### config.mk
export PLATFORM = asap7
export DESIGN_NAME = sl_fifo_scheduler
export DESIGN_NICKNAME = d
export VERILOG_FILES = /design/src/rtl/sl_fifo_scheduler.sv
export SDC_FILE = /design/constraint.sdc
export NUM_CORES = 1
export LEC_CHECK = 0
export BUFFER_PORTS_ARGS = -buffer_cell BUFx2_ASAP7_75t_R
export CORE_MARGIN = 2
export CORE_UTILIZATION = 30
export CORNER = WC
export DETAILED_ROUTE_END_ITERATION = 8
export GPL_TIMING_DRIVEN = 0
export PLACE_DENSITY_LB_ADDON = 0.08
export RECOVER_POWER = 50
export SYNTH_ARGS = -nofsm -noshare
export SYNTH_HDL_FRONTEND = slang
export SYNTH_SLANG_ARGS = --single-unit
### constraint.sdc
# times in ps, capacitances in fF
create_clock -name clk -period 1097 [get_ports clk]
set_input_delay 219.4 -clock clk [delete_from_list [all_inputs] [get_ports clk]]
set_output_delay 219.4 -clock clk [all_outputs]
set_load 1 [all_outputs]
### src/rtl/sl_fifo_scheduler.sv
// Core-clock command sequencer: pops APB commands, drives config/channel/TX,
// and arbitrates RX words, echoes and status updates into the response FIFO.
module sl_fifo_scheduler #(
    parameter int CONFIG_W   = 16,
    parameter int CHANNEL_W  = 2,
    parameter int TX_TIMEOUT = 1024
) (
    input  logic                 clk,
    input  logic                 rst,
    input  logic                 cmd_fifo_empty,
    input  logic [33:0]          cmd_fifo_data,
    output logic                 cmd_fifo_inc,
    input  logic                 rsp_fifo_full,
    output logic [33:0]          rsp_fifo_data,
    output logic                 rsp_fifo_inc,
    output logic [31:0]          tx_data,
    output logic                 tx_valid,
    input  logic                 tx_ready,
    input  logic [31:0]          rx_data,
    input  logic                 rx_strobe,
    input  logic [4:0]           sl_status,
    output logic [CONFIG_W-1:0]  config_out,
    output logic [CHANNEL_W-1:0] channel_out,
    output logic                 busy
);

    localparam int TW = (TX_TIMEOUT > 1) ? $clog2(TX_TIMEOUT) : 1;

    typedef enum logic [1:0] {IDLE, DECODE, TX, ECHO} state_t;
    typedef enum logic [1:0] {
        MOD_CONFIG  = 2'd0,
        MOD_DATA    = 2'd1,
        MOD_STATUS  = 2'd2,
        MOD_CHANNEL = 2'd3
    } mod_t;

    state_t         state, state_n;
    logic [33:0]    cmd_r;
    mod_t           cmd_mod;
    logic [TW-1:0]  timer;
    logic           tmo_hit;
    logic           echo_pend, rx_pend;
    logic           cmd_err, tx_tmo, rx_ovr;
    logic           set_cmd_err, set_tx_tmo, set_rx_ovr;
    logic [31:0]    rx_buf;
    logic [7:0]     stat, last_status;
    logic           can_grant, gnt_rx, gnt_echo, gnt_stat;

    assign cmd_mod = mod_t'(cmd_r[33:32]);

    always_ff @(posedge clk) begin
        if (rst) state <= IDLE;
        else     state <= state_n;
    end

    always_comb begin
        state_n = state;
        case (state)
            IDLE:   if (!cmd_fifo_empty) state_n = DECODE;
            DECODE: begin
                case (cmd_mod)
                    MOD_CONFIG, MOD_CHANNEL: state_n = ECHO;
                    MOD_DATA:                state_n = TX;
                    default:                 state_n = IDLE;
                endcase
            end
            TX:     if (tx_ready || tmo_hit) state_n = IDLE;
            ECHO:   if (gnt_echo) state_n = IDLE;
            default: state_n = IDLE;
        endcase
    end

    // Output/arbitration decode; the push strobe itself blocks the next grant.
    always_comb begin
        busy        = (state != IDLE);
        tmo_hit     = (TX_TIMEOUT != 0) && (timer == TW'(TX_TIMEOUT - 1));
        stat        = {sl_status, tx_tmo, rx_ovr, cmd_err};
        can_grant   = !rsp_fifo_full && !rsp_fifo_inc;
        gnt_rx      = can_grant && rx_pend;
        gnt_echo    = can_grant && !rx_pend && echo_pend;
        gnt_stat    = can_grant && !rx_pend && !echo_pend && (stat != last_status);
        set_cmd_err = (state == DECODE) && (cmd_mod == MOD_STATUS);
        set_tx_tmo  = (state == TX) && !tx_ready && tmo_hit;
        set_rx_ovr  = rx_strobe && rx_pend && !gnt_rx;
    end

    always_ff @(posedge clk) begin
        if (rst) begin
            cmd_r         <= '0;
            cmd_fifo_inc  <= 1'b0;
            config_out    <= '0;
            channel_out   <= '0;
            tx_data       <= '0;
            tx_valid      <= 1'b0;
            timer         <= '0;
            echo_pend     <= 1'b0;
            rx_pend       <= 1'b0;
            rx_buf        <= '0;
            cmd_err       <= 1'b0;
            tx_tmo        <= 1'b0;
            rx_ovr        <= 1'b0;
            last_status   <= '0;
            rsp_fifo_inc  <= 1'b0;
            rsp_fifo_data <= '0;
        end else begin
            cmd_fifo_inc <= 1'b0;
            if (state == IDLE && !cmd_fifo_empty) begin
                cmd_r        <= cmd_fifo_data;
                cmd_fifo_inc <= 1'b1;
            end

            if (state == DECODE) begin
                case (cmd_mod)
                    MOD_CONFIG: begin
                        config_out <= cmd_r[CONFIG_W-1:0];
                        echo_pend  <= 1'b1;
                    end
                    MOD_CHANNEL: begin
                        channel_out <= cmd_r[CHANNEL_W-1:0];
                        echo_pend   <= 1'b1;
                    end
                    MOD_DATA: begin
                        tx_data  <= cmd_r[31:0];
                        tx_valid <= 1'b1;
                        timer    <= '0;
                    end
                    default: ;
                endcase
            end

            if (state == TX) begin
                if (tx_ready || tmo_hit) tx_valid <= 1'b0;
                else                     timer    <= timer + TW'(1);
            end

            if (gnt_echo) echo_pend <= 1'b0;

            // Sticky flags clear when pushed, unless re-set on the same edge.
            cmd_err <= set_cmd_err | (cmd_err & ~gnt_stat);
            tx_tmo  <= set_tx_tmo  | (tx_tmo  & ~gnt_stat);
            rx_ovr  <= set_rx_ovr  | (rx_ovr  & ~gnt_stat);
            if (gnt_stat) last_status <= stat;

            if (rx_strobe && (!rx_pend || gnt_rx)) begin
                rx_buf  <= rx_data;
                rx_pend <= 1'b1;
            end else if (gnt_rx) begin
                rx_pend <= 1'b0;
            end

            rsp_fifo_inc <= gnt_rx | gnt_echo | gnt_stat;
            if (gnt_rx)
                rsp_fifo_data <= {2'd1, rx_buf};
            else if (gnt_echo)
                rsp_fifo_data <= (cmd_mod == MOD_CHANNEL) ? {2'd3, 32'(channel_out)}
                                                          : {2'd0, 32'(config_out)};
            else if (gnt_stat)
                rsp_fifo_data <= {2'd2, 24'd0, stat};
            else
                rsp_fifo_data <= '0;
        end
    end

endmodule

# Yosys cells after proc, flatten, opt, wreduce, memory -nomap -nowiden
# Cells that the tools add are included.
# word_totals
regBits	178
latchBits	0
ramBits	0
rom_bits	0
input_bits	77
wordCells	93
memories	0
# classes
add_sub_neg	1
multipliers	0
div	0
magnitude_cmp	0
n_eq_ne	11
shifts	0
mux	20
bitwise_logic	9
n_reduce_logical	34
# op_table
op	n
34-bit two-way mux	3
10-bit two-way mux	4
33-bit two-way mux	1
1-bit logical AND	13
10-bit by 1-bit adder with 10-bit output, second input constant	1
10-bit equality test, second input constant	1
2-bit equality test, second input constant	4
8-bit inequality test	1
2-bit case mux with 4 select lines	1
2-bit AND reduction	4
1-bit zero test	7
1-bit two-way mux	7
2-bit two-way mux	3
2-bit OR reduction	3
1-bit bitwise OR	5
2-bit by 1-bit equality test with 1-bit output, second input constant	2
2-bit zero test	2
2-bit inequality test, second input constant	2
2-bit case mux with 2 select lines	1
2-bit nonzero test	2
1-bit bitwise AND	3
3-bit AND reduction	1
1-bit logical OR	2
2-bit by 1-bit inequality test with 1-bit output, second input constant	1
1-bit NOT	1

# Longest topological paths before layout
# depth
word_depth	8
mapped_depth	8
mapped_depth_nobuf	4

# Worst setup path after synthesis
# No wires, ideal clock.
# synth_path
kind	input -> register
start	in sl_status[1]
end	reg last_status[6]
arrival_ps	469.2
t_required_ps	1087.2
setup_slack_ps	618.0
stages	5
path_buffers	1
path_cell_list	XNOR2x2 > OR4x1 > OA211x2 > BUFx3 > AO22x1
# synth_via
elab_chain_len	2
# synth_rtl
item	line_no	rtl
start: declaration	21	input logic [4:0] sl_status,
8-bit inequality test	81	gnt_stat = can_grant && !rx_pend && !echo_pend && (stat != last_status);
1-bit logical AND	81	
end signal: assignment	142	if (gnt_stat) last_status <= stat;
end: declaration	46	logic [7:0] stat, last_status;
# Every way passes these cells.
# A chain may end at the register's enable or synchronous reset.

# Worst setup path after layout
# layout_path
start	reg state[0]
end	out busy
# layout_via
elab_chain_len	1
# layout_rtl
item	line_no	rtl
start: declaration	37	state_t state, state_n;
start signal: assignment	53	else state <= state_n;
2-bit nonzero test	75	busy = (state != IDLE);
end: declaration	24	output logic busy
# Every way passes these cells.

==> out/metrics.csv <==
stage;metric;value;unit
critical_path;Critical path origin;state[0];
sta;Tcrit/Tclk final;49.83;%
final_layout;final design utilization;36.14;%
critical_path;Worst Path Required;878;ps
power_and_ir_drop;Switching Share;25.44;%
sta;Final setup viols;0;
clock_network;clk root buf;BUFx4;
clock_network;Clock Sinks;178;
grt;global-route wire length before repair;4.307;mm
routing;# DRC;0;
job;max_cap viols;0;
power_and_ir_drop;Pint;0.0002844;W
floorplanning;die width;23.55;um
yosys;area leader, netlist;DFFHQNx1;
placement;# port buffers;162;
routing;final antenna-violating net count;0;
routing;M4 wire len;253;um
clock_network;# H-tree levels;4;
yosys;#FFs+latches synth;178;
sta;RSZ-0062 raised after global routing;false;
routing;Avg WL per Cell;2.358;um
critical_path;R2R cell count;8;
power_and_ir_drop;clock share of power;33.9;%
yosys;top-area cell type share of the netlist area;45.26;%
sta;setup_tns;0;ps
floorplanning;Die H;23.55;um
clock_network;clock slew at reported path FFs;27;ps
routing;M3 Wirelength;1.291;mm
min_path;Hold Crit Class;reg2reg;
routing;DRT M2 WL;1.241;mm
yosys;post-synthesis cell count;895;
critical_path;crit path kind;reg2out;
final_layout;Layout area overhead;17.77;%
yosys;Yosys cell types;36;
sta;Slew @ Worst Pin;103.0;ps
placement;DP HPWL;2.258;mm
yosys;most frequent cell after synthesis;DFFHQNx1;
yosys;Mapped Nets;972;
floorplanning;Initial Util;30.69;%
critical_path;Critical path destination;busy;
critical_path;crit start category;flip-flop;
critical_path;Critical Path AT;327;ps
placement;worst slack at placement;526.1;ps
routing;final WL;2.900;mm
sta;Final min period;546.6;ps
power_and_ir_drop;Combinational Power Share;19.2;%
final_layout;nets@finish;1153;
sta;Achievable Freq;1.829;GHz
status;status;finished, final reports clean;
floorplanning;core region area;373.7;um2
routing;DR vias/cell;6.344;
yosys;top cells by count, synth;178 x DFFHQNx1, 139 x INVx1, 126 x OA211x2, 124 x BUFx2, 89 x NAND2x1;
yosys;top post-synthesis cells by area;DFFHQNx1 45%, OA211x2 13%, BUFx2 7.9%;
yosys;ys async rst share;0;%
clock_network;post_cts resized;0;
routing;Vias;7803;
final_layout;share of cells above drive strength 1;48.90;%
yosys;sequential fraction of the synthesis area;45.26;%
yosys;syn_area_per_cell;0.1281;um2
critical_path;Crit. End Element;primary output;
clock_network;clock insertion delay at the later pin of the skew report;128;ps
power_and_ir_drop;maximum VDD drop;1.073;mV
power_and_ir_drop;total power;0.0003838;W
sta;relative slew slack;67.81;%
placement;Final GP Congestion;0.5562;
yosys;Mapped Area;114.7;um2
sta;Setup WS post-layout;550.4;ps
grt;via count of the first global-routing pass;7278;
critical_path;Crit Path Max Fanout;10;
grt;GRT Overall Usage;6.327;%
yosys;warnings from Yosys;1;
final_layout;ANT cells;0;
routing;detailed router's first-iteration violation count;173;
clock_network;CTS buffer count;17;
critical_path;R2R Setup Slk;626;ps
power_and_ir_drop;P_leak;1785;nW
clock_network;cts hold-fix bufs;0;
sta;clock skew;8.910;ps
grt;largest net degree at the start of global routing;17;
power_and_ir_drop;Switching Power;0.00009762;W
floorplanning;# IOs;165;
clock_network;CTS tree;done;
power_and_ir_drop;Power Density;2841;nW/um2
final_layout;Fill cells;1929;
clock_network;Setup Fix Bufs, Post-CTS;0;
power_and_ir_drop;Reg power frac;46.9;%
floorplanning;Die Area;554.7;um2
grt;global route total overflow;0;
clock_network;worst-case clock buffer depth;2;
sta;Slew Viols, Final;0;
floorplanning;FP Rows;71;
sta;final hold vios;0;
critical_path;worst r2r src;state[0];
routing;Pre-Repair DR Iteration Count;4;
yosys;Primary FF master, synth;DFFHQNx1;
critical_path;Reg-to-Reg End;cmd_r[18];
cells in the final DEF (no fill, tap or decap), types with 13 or more instances in the layout:
master,count
OAI22x1,16
AO22x1,16
BUFx3,13
INVx1,142
BUFx10,17
NOR2x1,32
AO21x1,35
NAND2x1,90
DFFHQNx1,178
BUFx2,326
OA211x2,126
state kept, by name (all words and copies together), names as in the netlist, 2 cells and up:
signal	cells
last_status	8
config_out	16
timer	10
rsp_fifo_data	34
rx_buf	32
state	2
channel_out	2
cmd_r	34
tx_data	32
cells by family (layout without fill, tap and decap cells):
kind of cell / count (synthesis) / after routing / synth area share, %
AOI/OAI and AO/OA: 216 / 216 / 21.90
xor gates and xnor gates: 9 / 9 / 1.259
buffers and inverters: 325 / 518 / 18.24
DFF: 178 / 178 / 45.26
and+or+nand+nor: 167 / 167 / 13.34
how the worst min path moves through the flow:
stage / start / to / slack (ps) / depth (start not counted)
after floorplan: rx_buf[10] / rsp_fifo_data[10] / 75 / 1
after global placement: rx_buf[8] / rsp_fifo_data[8] / 78 / 1
after detailed placement: rx_buf[8] / rsp_fifo_data[8] / 78 / 1
after CTS: rx_buf[29] / rsp_fifo_data[29] / 74 / 1
after global routing: rx_buf[10] / rsp_fifo_data[10] / 77 / 1
final: rx_buf[29] / rsp_fifo_data[29] / 73 / 1
worst max-delay path, stage by stage, from the launching register on:
cell	delay, ps
DFFHQNx1	74
BUFx2	51
NAND2x1	36
BUFx2	38
through the flow:
step / hold slack, ps / std cells / area [um2]
after floorplan: 75.02 / 895 / 114.7
after global placement: 78.38 / 1199 / 130.6
after detailed placement: 78.08 / 1199 / 130.6
after CTS: 73.73 / 1230 / 136.0
after global routing: 76.88 / 1230 / 135.1
final: 72.93 / 1230 / 135.1
cell type report:
type | instances | area (um2) | share of cell area, %
Inverter | 144 | 6.328 | 4.685
Timing Repair Buffer | 162 | 11.81 | 8.744
Buffer | 181 | 13.72 | 10.16
Clock inverter | 6 | 0.4666 | 0.3454
Sequential cell | 178 | 51.90 | 38.43
Tap cell | 142 | 4.141 | 3.066
Multi-Input combinational cell | 392 | 41.80 | 30.95
Clock buffer | 25 | 4.899 | 3.627
power groups by stage:
stage | Combinational [W] | Sequential [W] | Clock [W]
after floorplan | 0.0000585 | 0.000184 | 0
after global placement | 0.0000767 | 0.000186 | 0
after detailed placement | 0.0000767 | 0.000186 | 0
after CTS | 0.0000770 | 0.000180 | 0.000133
after global routing | 0.0000788 | 0.000181 | 0.000138
final | 0.0000737 | 0.000180 | 0.000130
metal layers:
layer	GRT usage (%)	share of wire [%]	up-vias
M1	-	-	3184
M2	14.23	43	4201
M3	11.67	45	325
M4	3.211	8.7	93
M5	2.005	4.0	0
M6	0	0	0
M7	0	0	-
Power figures use the tool's default switching activity.
